`src/rtl/ble_aa_deserializer.sv`:
```
// Hunts the serial stream for the BLE access address, then deserialises the
// two-byte PDU header and LEN payload bytes into a pulse-qualified byte stream.
module ble_aa_deserializer #(
  parameter logic [31:0] ACCESS_ADDR = 32'h8E89BED6,
  parameter int unsigned MAX_LEN     = 37
) (
  input  logic       clk_i,
  input  logic       rst_i,
  input  logic       serial_i,
  input  logic       valid_i,
  input  logic [6:0] channel_i,
  input  logic [7:0] rssi_i,
  output logic [7:0] data_o,
  output logic       valid_o,
  output logic       sop_o,
  output logic       eop_o,
  output logic       err_o,
  output logic [6:0] channel_o,
  output logic [7:0] rssi_o,
  output logic       busy_o
);

  typedef enum logic [1:0] {
    HUNT    = 2'd0,
    HDR     = 2'd1,
    PAYLOAD = 2'd2
  } state_t;

  localparam logic [6:0] MaxLen = 7'(MAX_LEN);

  state_t      state_q;
  // Only the 31 (resp. 7) previous bits are stored; the incoming bit completes the word.
  logic [30:0] sr_q;
  logic [31:0] sr_d;
  logic [5:0]  fill_q;
  logic [6:0]  byte_q;
  logic [7:0]  byte_d;
  logic [5:0]  len_d;
  logic [2:0]  bitcnt_q;
  logic        hdr_idx_q;
  logic [5:0]  remain_q;
  logic [7:0]  data_q;
  logic        valid_q;
  logic        sop_q;
  logic        eop_q;
  logic        err_q;
  logic [6:0]  channel_q;
  logic [7:0]  rssi_q;

  assign sr_d   = {serial_i, sr_q};
  assign byte_d = {serial_i, byte_q};
  assign len_d  = byte_d[5:0];

  always_ff @(posedge clk_i) begin
    if (!rst_i) begin
      state_q   <= HUNT;
      sr_q      <= '0;
      fill_q    <= '0;
      byte_q    <= '0;
      bitcnt_q  <= '0;
      hdr_idx_q <= 1'b0;
      remain_q  <= '0;
      data_q    <= '0;
      valid_q   <= 1'b0;
      sop_q     <= 1'b0;
      eop_q     <= 1'b0;
      err_q     <= 1'b0;
      channel_q <= '0;
      rssi_q    <= '0;
    end else begin
      valid_q <= 1'b0;
      sop_q   <= 1'b0;
      eop_q   <= 1'b0;
      err_q   <= 1'b0;
      if (valid_i) begin
        case (state_q)
          HUNT: begin
            if (fill_q >= 6'd31 && sr_d == ACCESS_ADDR) begin
              // sr/fill are frozen outside HUNT, so clearing here equals clearing on re-entry
              sr_q      <= '0;
              fill_q    <= '0;
              channel_q <= channel_i;
              rssi_q    <= rssi_i;
              bitcnt_q  <= '0;
              hdr_idx_q <= 1'b0;
              state_q   <= HDR;
            end else begin
              sr_q <= sr_d[31:1];
              if (fill_q != 6'd32) fill_q <= fill_q + 6'd1;
            end
          end
          HDR, PAYLOAD: begin
            if (channel_i != channel_q) begin
              err_q   <= 1'b1;
              state_q <= HUNT;
            end else begin
              byte_q   <= byte_d[7:1];
              bitcnt_q <= bitcnt_q + 3'd1;
              if (bitcnt_q == 3'd7) begin
                if (state_q == HDR && !hdr_idx_q) begin
                  data_q    <= byte_d;
                  valid_q   <= 1'b1;
                  sop_q     <= 1'b1;
                  hdr_idx_q <= 1'b1;
                end else if (state_q == HDR) begin
                  if ({1'b0, len_d} > MaxLen) begin
                    err_q   <= 1'b1;
                    state_q <= HUNT;
                  end else begin
                    data_q   <= byte_d;
                    valid_q  <= 1'b1;
                    remain_q <= len_d;
                    if (len_d == 6'd0) begin
                      eop_q   <= 1'b1;
                      state_q <= HUNT;
                    end else begin
                      state_q <= PAYLOAD;
                    end
                  end
                end else begin
                  data_q   <= byte_d;
                  valid_q  <= 1'b1;
                  remain_q <= remain_q - 6'd1;
                  if (remain_q == 6'd1) begin
                    eop_q   <= 1'b1;
                    state_q <= HUNT;
                  end
                end
              end
            end
          end
          default: state_q <= HUNT;
        endcase
      end
    end
  end

  assign data_o    = data_q;
  assign valid_o   = valid_q;
  assign sop_o     = sop_q;
  assign eop_o     = eop_q;
  assign err_o     = err_q;
  assign channel_o = channel_q;
  assign rssi_o    = rssi_q;
  assign busy_o    = (state_q != HUNT);

endmodule

```
`config.mk`:
```
export PLATFORM = ihp-sg13g2
export DESIGN_NAME = ble_aa_deserializer
export DESIGN_NICKNAME = d
export VERILOG_FILES = /design/src/rtl/ble_aa_deserializer.sv
export SDC_FILE = /design/constraint.sdc
export NUM_CORES = 1
export LEC_CHECK = 0
export ABC_AREA = 0
export BUFFER_PORTS_ARGS = -buffer_cell sg13g2_buf_2
export CORE_MARGIN = 25
export CORE_UTILIZATION = 58
export CTS_CLUSTER_DIAMETER = 100
export DETAILED_ROUTE_END_ITERATION = 7
export PLACE_DENSITY = 0.9
export SKIP_LAST_GASP = 1
export SLEW_MARGIN = 20
export SYNTH_ARGS = -nofsm -noshare
export SYNTH_HDL_FRONTEND = slang
export SYNTH_SLANG_ARGS = --single-unit
```
`constraint.sdc`:
```
create_clock -name clk_i -period 1.59 [get_ports clk_i]
set_input_delay 0.0795 -clock clk_i [delete_from_list [all_inputs] [get_ports clk_i]]
set_output_delay 0.0795 -clock clk_i [all_outputs]
set_load 0.02 [all_outputs]
```
* After elaboration in Yosys (flattened, before gate mapping)
Cells that the tools add are included.
** Storage, ports and cells
- Logic and storage cells :: 100
- Bits in registers :: 83
** Cells by class
- Magnitude comparators :: 2
- Reduce and logical (&&, ||, !) cells :: 21
- Bitwise operators :: 6
- Equal/unequal tests :: 16
- Mux-type cells :: 38
- Add/subtract/negate cells :: 3
** Operators by type and width (count)
- 32-bit equality test (second input constant) :: 1
- 31-bit 2-to-1 mux :: 1
- 6-bit 2-to-1 mux :: 4
- 8-bit 2-to-1 mux :: 3
- 1-bit 2-to-1 mux :: 17
- 2-bit 2-to-1 mux :: 8
- 3-bit AND reduction :: 4
- 6-bit AND reduction :: 2
- 2-bit != test (second input constant) :: 5
- 5-bit AND reduction :: 2
- 3-bit != test (second input constant) :: 3
- 7-bit != test :: 1
- 6-bit by 1-bit adder with 6-bit output (second input constant) :: 1
- 6-bit by 1-bit equality test with 1-bit output (second input constant) :: 1
- 6-bit by 5-bit >= comparator with 1-bit output (second input constant) :: 1
- 6-bit > comparator (second input constant) :: 1
- 6-bit zero test :: 1
- 3-bit 2-to-1 mux :: 2
- 6-bit != test (second input constant) :: 1
- 1-bit NOT :: 6
- 3-bit one-hot mux with 2 select lines :: 1
- 2-bit nonzero test :: 3
- 6-bit OR reduction :: 1
- 6-bit by 1-bit subtractor with 6-bit output (second input constant) :: 1
- 14 further kinds :: 15

* Longest topological paths before layout
Gate-level depths: netlist of the first run.
- Depth after elaboration :: 8
- Gate-level depth with buffers :: 9
- Gate-level depth less buffers :: 6

* Worst setup path after synthesis of the first run
OpenSTA, ideal clock, no wires.
- Path type :: register to register
- Start point :: register channel_q[1], in the netlist channel_o[1]
- End point :: register data_q[0], in the netlist data_o[0]
- Setup time :: 0.117 ns
- Period minus slack after synthesis :: 1.323 ns
- Arrival :: 1.206 ns
- Cell stages (with the launch flop) :: 8
- Path slack :: 0.267 ns
- Cells stage by stage :: dfrbpq_1 xnor2_1 nand4_1 nor3_2 nand3b_1 buf_4 mux2_1 and2_1
** On the way
- Longest elaborated chain between the ends :: 3
** RTL lines
- start: declaration :: line 47 : logic [6:0] channel_q;
- start signal: assignment :: line 82 : channel_q <= channel_i;
- 7-bit != test :: line 93 : if (channel_i != channel_q) begin
- 1-bit NOT (no source line)
- 5-bit AND reduction (no source line)
- end signal: assignment :: line 101 : data_q <= byte_d;
- end signal: assignment :: line 110 : data_q <= byte_d;
- end signal: assignment :: line 121 : data_q <= byte_d;
- end: declaration :: line 42 : logic [7:0] data_q;
Every way passes these cells.
A chain may end at the register's enable or synchronous reset.

* Worst setup path after layout of the first run
- Start point :: register state_q[1]
- End point :: register channel_q[4], in the netlist channel_o[4]
** On the way
- Longest elaborated chain between the ends :: 2
** RTL lines
- start: declaration :: line 31 : state_t state_q;
- start signal: assignment :: line 56 : state_q <= HUNT;
- start signal: assignment :: line 86 : state_q <= HDR;
- start signal: assignment :: line 95 : state_q <= HUNT;
- 2-bit zero test :: line 76 : case (state_q)
- 3-bit AND reduction (no source line)
Every way passes these cells.

==> out/qor.yml, run 1 <==
status: "complete, but fails checks"
failed_checks: "max-fanout violations"
placed_cells: 564
final_common_cell: "nand2_1"
finalMaxSlewViolations: 0
reg2reg_to: "channel_o[4]"
route.detailed.drc: 0
max_freq_ghz: 0.667
nWellTaps: 0
cts_root_buf: "buf_4"
io_buffer_count: 46
layout_common_cells: "nand2_1 (96), tiehi (83), dfrbpq_1 (81)"
drt-total-wl_mm: 13.3
required_ns: 1.81
die_x_um: 162
reg2reg_depth: 7
r2r_start: "state_q[1]"
cp_slowest_cell: "or4_2"
ys.warnings.count: 1
critPathArrivalTime_ns: 1.72
vias_per_cell: 5.48
grt_pass1_vias: 3306
ir_drop_mv: 9.62
startpoint: "state_q[1]"
clock_skew_ns: 0.00422
maxCapViolCount: 0
hold_viol_final: 0
dieArea_um2: 26400
n_antenna_cell: 0
pin_count: 47
finalWeightedCongestion: 0.494
path_clk_slew_ns: 0.03
syn_avg_cell_area_um2: 17.3
finalWorstPathRequiredPeriod_ns: 1.50
placementRows: 29
wl_per_cell_um: 21.7
min_path_type: "primary input to register"
nets: 621
cp_cell_sequence: "nor2_1 -> nand2_1 -> a21o_1 -> or4_2 -> buf_4 -> mux2_1 -> and2_1"
antenna_found_initial: 0
wl_metal4_um: 636
setup_violations: 0
postSynthCellCount: 423
power_density_nw_per_um2: 470
ys_ff_latch: 83
die-height_um: 162
dr.first_iter.drc_count: 335
crit_path_end_kind: "register"
relSlewSlack: 0.881
grt_max_degree: 17
critPathMaxFanout: 8
worst-path-buf-inv: 1
syn-cell-area_um2: 7320
layout.cells.non_filler: 613
overflow: 0
hpwl_mm: 9.95
initial_core_util: 0.597
cts_buffers: 17
crit_type: "register to register"
cts_tree: "done"
clk-insertion-delay-late_ns: 0.33
drv_fanout: 1
rsz0062_at_grt: "false"
period_share: 0.943
r2r_slack_ns: 0.09
n_fill_cell: 538
tns_ns: 0
path_delay_family: "simple AND/OR/NAND/NOR gates"
core_area_um2: 12300
tightest_slew_ns: 0.297
cts_buffer_depth: 2
wl_metal3_mm: 5.02
drive_gt1_frac: 0.129
synth_seq_area_share: 0.555
grt_usage: 0.0699
drtPass1Iterations: 4
setup.worst_path.end: "channel_o[4]"
grt_first_pass_wirelength_mm: 20.9
crit_path_start_kind: "register"
p_leak_nw: 248
drtAntennaViolNets: 0
area_delta_synth_final_pct: 24.6
cts.sinks: 83
critPathMaxStageDelay_ns: 0.32
cp.depth: 7
h-tree-depth: 4
num_vias: 3362
synth_cell_types: 33
wl_metal2_mm: 7.66
[synth_stat cells (all sizes together)]
cell    number  area [µm²]
nand2       97         708
dfrbpq      83        4070
a21oi       50         454
and2        29         265
mux2        26         474
buf         23         203
nor2        15         109
inv         10        54.4
nand4       10         109
nor3        10        98.0
o21ai       10        90.7
nand3        8        72.6
nand2b       7        63.5
nor4         7        76.2
xnor2        7         102
a21o         6        76.2
nor2b        6        54.4
xor2         6        87.1
and4         2        29.0
nand3b       2        25.4
or2          2        21.8
or3          2        25.4
or4          2        29.0
a22oi        1        10.8
and3         1        12.7
tiehi        1        7.26
[registers in the layout, summed over array words and instances (netlist names), 3 cells and up]
register   flops
data_o         8
byte_q         7
channel_o      7
remain_q       6
fill_q         6
rssi_o         8
sr_q          31
bitcnt_q       3
[per-stage QoR]
step           power [mW]  hold WS (ns)   util  worst slack [ns]  cell area (µm²)
6_report             4.29        0.0209  0.744            0.0909             9120
5_1_grt              4.42       0.00528  0.744          0.000116             9120
4_1_cts              4.29      0.000685  0.729            0.0813             8940
3_5_place_dp         2.96         0.278  0.686             0.107             8410
3_3_place_gp         2.96         0.285  0.686             0.142             8410
2_1_floorplan        2.93         0.182      -             0.267             7920
[power breakdown]
part / internal (mW) / total, mW / switching (mW)
clock: 0.783 / 1.33 / 0.543
combinational: 0.0458 / 0.126 / 0.0803
sequential: 2.83 / 2.83 / 0.00361
total: 3.66 / 4.29 / 0.627
[routing by layer]
metal / track usage / share of wire / vias to the layer above
Metal1: - / - / 1774
Metal2: 0.194 / 0.58 / 1470
Metal3: 0.0968 / 0.38 / 118
Metal4: 0 / 0.048 / 0
Metal5: 0 / 0 / -
[worst min-delay path by stage]
stage               startpoint      endpoint  cells past startpoint
finish               rssi_i[4]     rssi_o[4]                      3
floorplan             serial_i      sr_q[30]                      2
detailed placement       rst_i  channel_o[5]                      2
global route         rssi_i[4]     rssi_o[4]                      3
CTS                  rssi_i[5]     rssi_o[5]                      3
global placement         rst_i  channel_o[5]                      2
[repair_timing]
| item | 4_1_cts | 5_1_grt |
|---|---|---|
| setup buffers | 0 | 8 |
| endpoints found under the setup margin | 0 | 48 |
| hold endpoints to repair | 9 | 7 |
| hold buffers | 4 | 7 |
| resized for setup | 0 | 7 |
[final cells by class]
| type | count | area [µm²] | share of cell area |
|---|---|---|---|
| Timing Repair Buffer | 101 | 940 | 0.103 |
| Inverter | 10 | 54.4 | 0.00597 |
| Clock inverter | 13 | 70.8 | 0.00776 |
| Multi-Input combinational cell | 306 | 2990 | 0.328 |
| Clock buffer | 17 | 392 | 0.0430 |
| Tie cell | 83 | 602 | 0.0660 |
| Sequential cell | 83 | 4070 | 0.446 |
[cell families (layout without fill, tap and decap cells)]
family,count (synthesis),after routing,share of synthesized area
xor+xnor,13,13,0.0258
mux,26,26,0.0647
buf+inv,33,141,0.0352
simple gates,200,200,0.232
compound gates,67,67,0.0862
other cells,1,83,0.000991
flops,83,83,0.555
[tightest hold or removal path: stages]
cell,delay (ns)
buf_2,0.06
mux2_1,0.11
and2_1,0.08
(Power assumes the default switching activity.)
==> run 2: changes to the inputs <==
--- a/config.mk
+++ b/config.mk
@@ -11,7 +11,7 @@
 export CORE_UTILIZATION = 58
 export CTS_CLUSTER_DIAMETER = 100
 export DETAILED_ROUTE_END_ITERATION = 7
-export PLACE_DENSITY = 0.9
+export PLACE_DENSITY = 0.82
 export SKIP_LAST_GASP = 1
 export SLEW_MARGIN = 20
 export SYNTH_ARGS = -nofsm -noshare
==> run 2 against run 1 <==
Against the previous run:
- the run still ends with max-fanout violations unresolved
- non-clock buffer count down 11
- largest power group unchanged
- highest routed layer is now Metal5
- routed wire length shrank 2.6%
- critical path type unchanged
- clock power is essentially flat
- setup slack improved by 0.017 ns
- largest cell class unchanged
==> out/qor.yml, run 2 (synthesized netlist as in run 1, its figures left out) <==
cts_tree: "done"
overflow: 0
layout_common_cells: "nand2_1 (96), dfrbpq_1 (83), tiehi (83)"
use_metal2: 0.196
nets: 610
ir_drop_mv: 7.71
finalMaxSlewViolations: 0
nWellTaps: 0
cts_root_buf: "buf_4"
relSlewSlack: 0.879
die-height_um: 162
cts.sinks: 83
drive_gt1_frac: 0.125
final_common_cell: "nand2_1"
use_metal4: 0
power_density_nw_per_um2: 475
largest_reg_flops: 31
path_clk_slew_ns: 0.04
hold_viol_final: 0
maxCapViolCount: 0
dieArea_um2: 26400
top_usage_layer: "Metal2"
status: "complete, but fails checks"
placementRows: 29
grt_pass1_vias: 3250
cts_buffer_depth: 2
wl_per_cell_um: 21.5
initial_core_util: 0.597
crit_path_end_kind: "register"
n_fill_cell: 552
clock_skew_ns: 0.00589
required_ns: 1.81
regMostFlops: "sr_q"
die_x_um: 162
dr.first_iter.drc_count: 279
critPathArrivalTime_ns: 1.70
period_share: 0.932
min_path_type: "primary input to register"
pin_count: 47
n_antenna_cell: 0
finalWeightedCongestion: 0.498
max_freq_ghz: 0.675
area_delta_synth_final_pct: 23.4
drv_fanout: 1
h-tree-depth: 4
regArea_um2: 4070
failed_checks: "max-fanout violations"
p_leak_nw: 249
crit_path_start_kind: "register"
num_vias: 3334
vias_per_cell: 5.54
route.detailed.drc: 0
tightest_slew_ns: 0.303
tns_ns: 0
hpwl_mm: 9.81
drtPass1Iterations: 4
antenna_found_initial: 0
setup_violations: 0
crit_type: "register to register"
grt_use_metal3: 0.0940
drtAntennaViolNets: 0
finalWorstPathRequiredPeriod_ns: 1.48
multi_input_area_um2: 2990
grt_max_degree: 17
core_area_um2: 12300
cts_buffers: 17
grt_first_pass_wirelength_mm: 20.8
critPathMaxFanout: 7
drt-total-wl_mm: 13.0
clk-insertion-delay-late_ns: 0.33
layout.cells.non_filler: 602
placed_cells: 560
fin_util: 0.737
grt_usage: 0.0696
io_buffer_count: 46
[run 2: changes by cell type in the layout (fill, tap and decap cells not counted)]
cell      delta
buf_1       -10
buf_2        -1
dfrbpq_1     +2
dfrbpq_2     -2
or4_1        +1
or4_2        -1
[run 2: repair_timing]
| item | 4_1_cts | 5_1_grt |
|---|---|---|
| setup buffers | 0 | 1 |
| resized for setup | 0 | 1 |
| setup endpoints to repair | 0 | 41 |
| endpoints found under the hold margin | 13 | 4 |
| hold buffers | 7 | 4 |
[run 2: path summary, 6_finish.rpt]
kind	startpoint	end	slack, ns	depth (start not counted)
setup reg to reg	fill_q[1]	rssi_o[3]	0.11	8
hold / removal	channel_i[4]	channel_o[4]	0.03	3
hold reg to reg	data_o[5]	data_o[5]	0.30	2
setup / recovery	fill_q[1]	rssi_o[3]	0.11	8
[run 2: metrics by stage]
stage,power (mW),setup WS (ns),cell area (µm²),hold slack (ns)
detailed placement,2.96,0.0624,8380,0.293
floorplan,2.93,0.267,7920,0.182
global route,4.43,-0.00587,9040,0.00784
finish,4.29,0.108,9040,0.0265
global placement,2.96,0.0680,8380,0.289
CTS,4.31,0.0447,8950,0.00172
[run 2: power breakdown]
group,switching (mW),total [mW],internal [mW]
Clock,0.557,1.34,0.782
Combinational,0.0794,0.123,0.0436
Sequential,0.00341,2.83,2.83
[run 2: cell type report]
type	count	share of cell area
Tie cell	83	0.0667
Timing Repair Buffer	90	0.0950
Inverter	10	0.00602
Multi-Input combinational cell	306	0.331
Clock buffer	17	0.0434
Sequential cell	83	0.450
Clock inverter	13	0.00783
[run 2: worst max-delay path: stages (launching register included)]
cell,delay [ns]
dfrbpq_1,0.22
and2_2,0.15
nand4_1,0.17
a21o_1,0.17
or4_1,0.19
buf_4,0.10
buf_2,0.13
mux2_1,0.16
and2_1,0.08
[run 2: per-layer routing]
metal	up-vias	routed length, µm
Metal1	1752	-
Metal2	1478	7290
Metal3	102	5050
Metal4	2	599
Metal5	-	32
==> run 3: changes to the inputs <==
--- a/config.mk
+++ b/config.mk
@@ -8,10 +8,11 @@
 export ABC_AREA = 0
 export BUFFER_PORTS_ARGS = -buffer_cell sg13g2_buf_2
 export CORE_MARGIN = 25
-export CORE_UTILIZATION = 58
+export CORE_UTILIZATION = 45
 export CTS_CLUSTER_DIAMETER = 100
 export DETAILED_ROUTE_END_ITERATION = 7
-export PLACE_DENSITY = 0.82
+export PLACE_DENSITY = 0.66
+export RECOVER_POWER = 50
 export SKIP_LAST_GASP = 1
 export SLEW_MARGIN = 20
 export SYNTH_ARGS = -nofsm -noshare
==> run 3 against run 2 <==
Against the previous run:
- the run still ends with max-fanout violations unresolved
- global-route usage fell by 1.5 points
- die area up 20%
- register-to-register slack gained 0.03 ns
- first-iteration DRC count decreased by 57%
- cell area is 0.66% lower
- cell count up 0.33%
- total power fell by 0.51%
- fmax up 2.2%
- setup slack better by 0.032 ns
- sequential share of layout area increased by 0.30 points
- combinational power about the same
- core utilization down 17 points
- critical endpoint is now data_o[3]
==> out/qor.yml, run 3 (synthesized netlist as in run 1, its figures left out) <==
power_density_nw_per_um2: 476
drtPass1Iterations: 4
hold_viol_final: 0
finalMaxSlewViolations: 0
p_seq_frac: 0.663
regMostFlops: "sr_q"
dieArea_um2: 31500
clockPowerShare: 0.309
reg2reg_to: "data_o[3]"
crit_path_start_kind: "register"
grt_use_metal3: 0.0790
ir_drop_mv: 12.9
critPathArrivalTime_ns: 1.66
pwr-share-comb: 0.028
r2r_slack_ns: 0.14
min_to: "rssi_o[4]"
hpwl_mm: 9.64
relSlewSlack: 0.872
setup_ws_ns: 0.140
cts_root_buf: "buf_4"
regArea_um2: 4070
placed_cells: 564
whs_path_depth: 3
vias_per_cell: 5.21
cp_cell_sequence: "xor2_1 -> nand2_1 -> nor3_2 -> nand3b_1 -> buf_1 -> mux2_1 -> and2_1"
nets: 612
switching_share: 0.145
crit_type: "register to register"
cts_buffer_depth: 2
cts_buffers: 17
setup_violations: 0
tightest_slew_ns: 0.321
num_vias: 3147
rsz0062_at_grt: "true"
grt_pass1_vias: 3193
h-tree-depth: 4
layout_common_cells: "nand2_1 (96), dfrbpq_1 (83), tiehi (83)"
drive_gt1_frac: 0.0745
use_metal2: 0.148
finalWeightedCongestion: 0.494
failed_checks: "max-fanout violations"
core_area_um2: 15800
grt_usage: 0.0549
layout.cells.non_filler: 604
hold_start: "rssi_i[4]"
critPathMaxFanout: 7
final_common_cell: "nand2_1"
overflow: 0
largest_reg_flops: 31
status: "complete, but fails checks"
required_ns: 1.80
cp_slowest_cell: "dfrbpq_1"
area_delta_synth_final_pct: 22.6
n_fill_cell: 872
die_x_um: 178
pin_count: 47
r2r_start: "state_q[1]"
clock_skew_ns: 0.00267
path_clk_slew_ns: 0.03
cts_tree: "done"
antenna_found_initial: 0
multi_input_area_um2: 2990
min_path_type: "primary input to register"
io_buffer_count: 46
grt_first_pass_wirelength_mm: 19.7
drv_fanout: 1
dr.first_iter.drc_count: 121
fin_util: 0.568
tns_ns: 0
drtAntennaViolNets: 0
maxCapViolCount: 0
wl_per_cell_um: 20.4
max_freq_ghz: 0.689
clk-insertion-delay-late_ns: 0.33
reg2reg_depth: 7
period_share: 0.912
drt-total-wl_mm: 12.3
p_int_mw: 3.65
p_leak_nw: 466
n_antenna_cell: 0
grt_max_degree: 17
nWellTaps: 0
finalWorstPathRequiredPeriod_ns: 1.45
cts.sinks: 83
route.detailed.drc: 0
p_sw_mw: 0.618
dpl_worst_slack_ns: 0.117
initial_core_util: 0.463
critPathMaxStageDelay_ns: 0.24
die-height_um: 178
use_metal4: 0
crit_path_end_kind: "register"
top_usage_layer: "Metal2"
placementRows: 33
## run 3: stage by stage
step                power [mW]  instance area (µm²)  hold slack [ns]
floorplan                 2.93                 7920            0.182
global placement          2.96                 8400            0.272
detailed placement        2.97                 8400            0.280
CTS                       4.31                 8990          0.00116
global route              4.42                 8980          0.00212
finish                    4.27                 8980           0.0241
## run 3: power groups by stage
stage / combinational [mW] / sequential (mW) / clock, mW
after floorplan: 0.0629 / 2.86 / 0
after global placement: 0.102 / 2.86 / 0
after detailed placement: 0.102 / 2.86 / 0
after CTS: 0.115 / 2.83 / 1.37
after global routing: 0.137 / 2.83 / 1.45
final: 0.120 / 2.83 / 1.32
## run 3: layer usage
metal | routed length (µm) | part of all wire | vias to the layer above
Metal1 | - | - | 1753
Metal2 | 7230 | 0.59 | 1336
Metal3 | 4710 | 0.38 | 55
Metal5 | 17 | 0.0014 | -
Metal4 | 349 | 0.028 | 3
## run 3: area by class of cell
type | count | area share
sequential | 83 | 0.453
inverter | 10 | 0.00606
tie | 83 | 0.0671
timing repair buffer | 92 | 0.0889
multi-input combinational | 306 | 0.333
clock buffer | 17 | 0.0437
clock inverter | 13 | 0.00788
## run 3: worst max path at each step
stage	end	startpoint	depth (start not counted)
3_5_place_dp	rssi_o[7]	sr_q[17]	7
2_1_floorplan	data_o[0]	channel_o[1]	7
3_3_place_gp	data_o[4]	channel_o[1]	7
4_1_cts	rssi_o[7]	sr_q[17]	7
6_report	data_o[3]	state_q[1]	7
5_1_grt	bitcnt_q[1]	sr_q[16]	8
## run 3: worst max-delay path, delay by kind of cell (launching register included)
| kind | cells | cell delay, ns |
|---|---|---|
| xor+xnor | 1 | 0.18 |
| buf+inv | 1 | 0.19 |
| simple gates | 4 | 0.56 |
| flops | 1 | 0.24 |
| mux | 1 | 0.16 |
## run 3: timing repair
item                                    CTS  global route
resized for setup                         0             1
endpoints found under the setup margin    0             6
hold endpoints to repair                 12             2
hold buffers                              8             2
setup buffers                             0             0
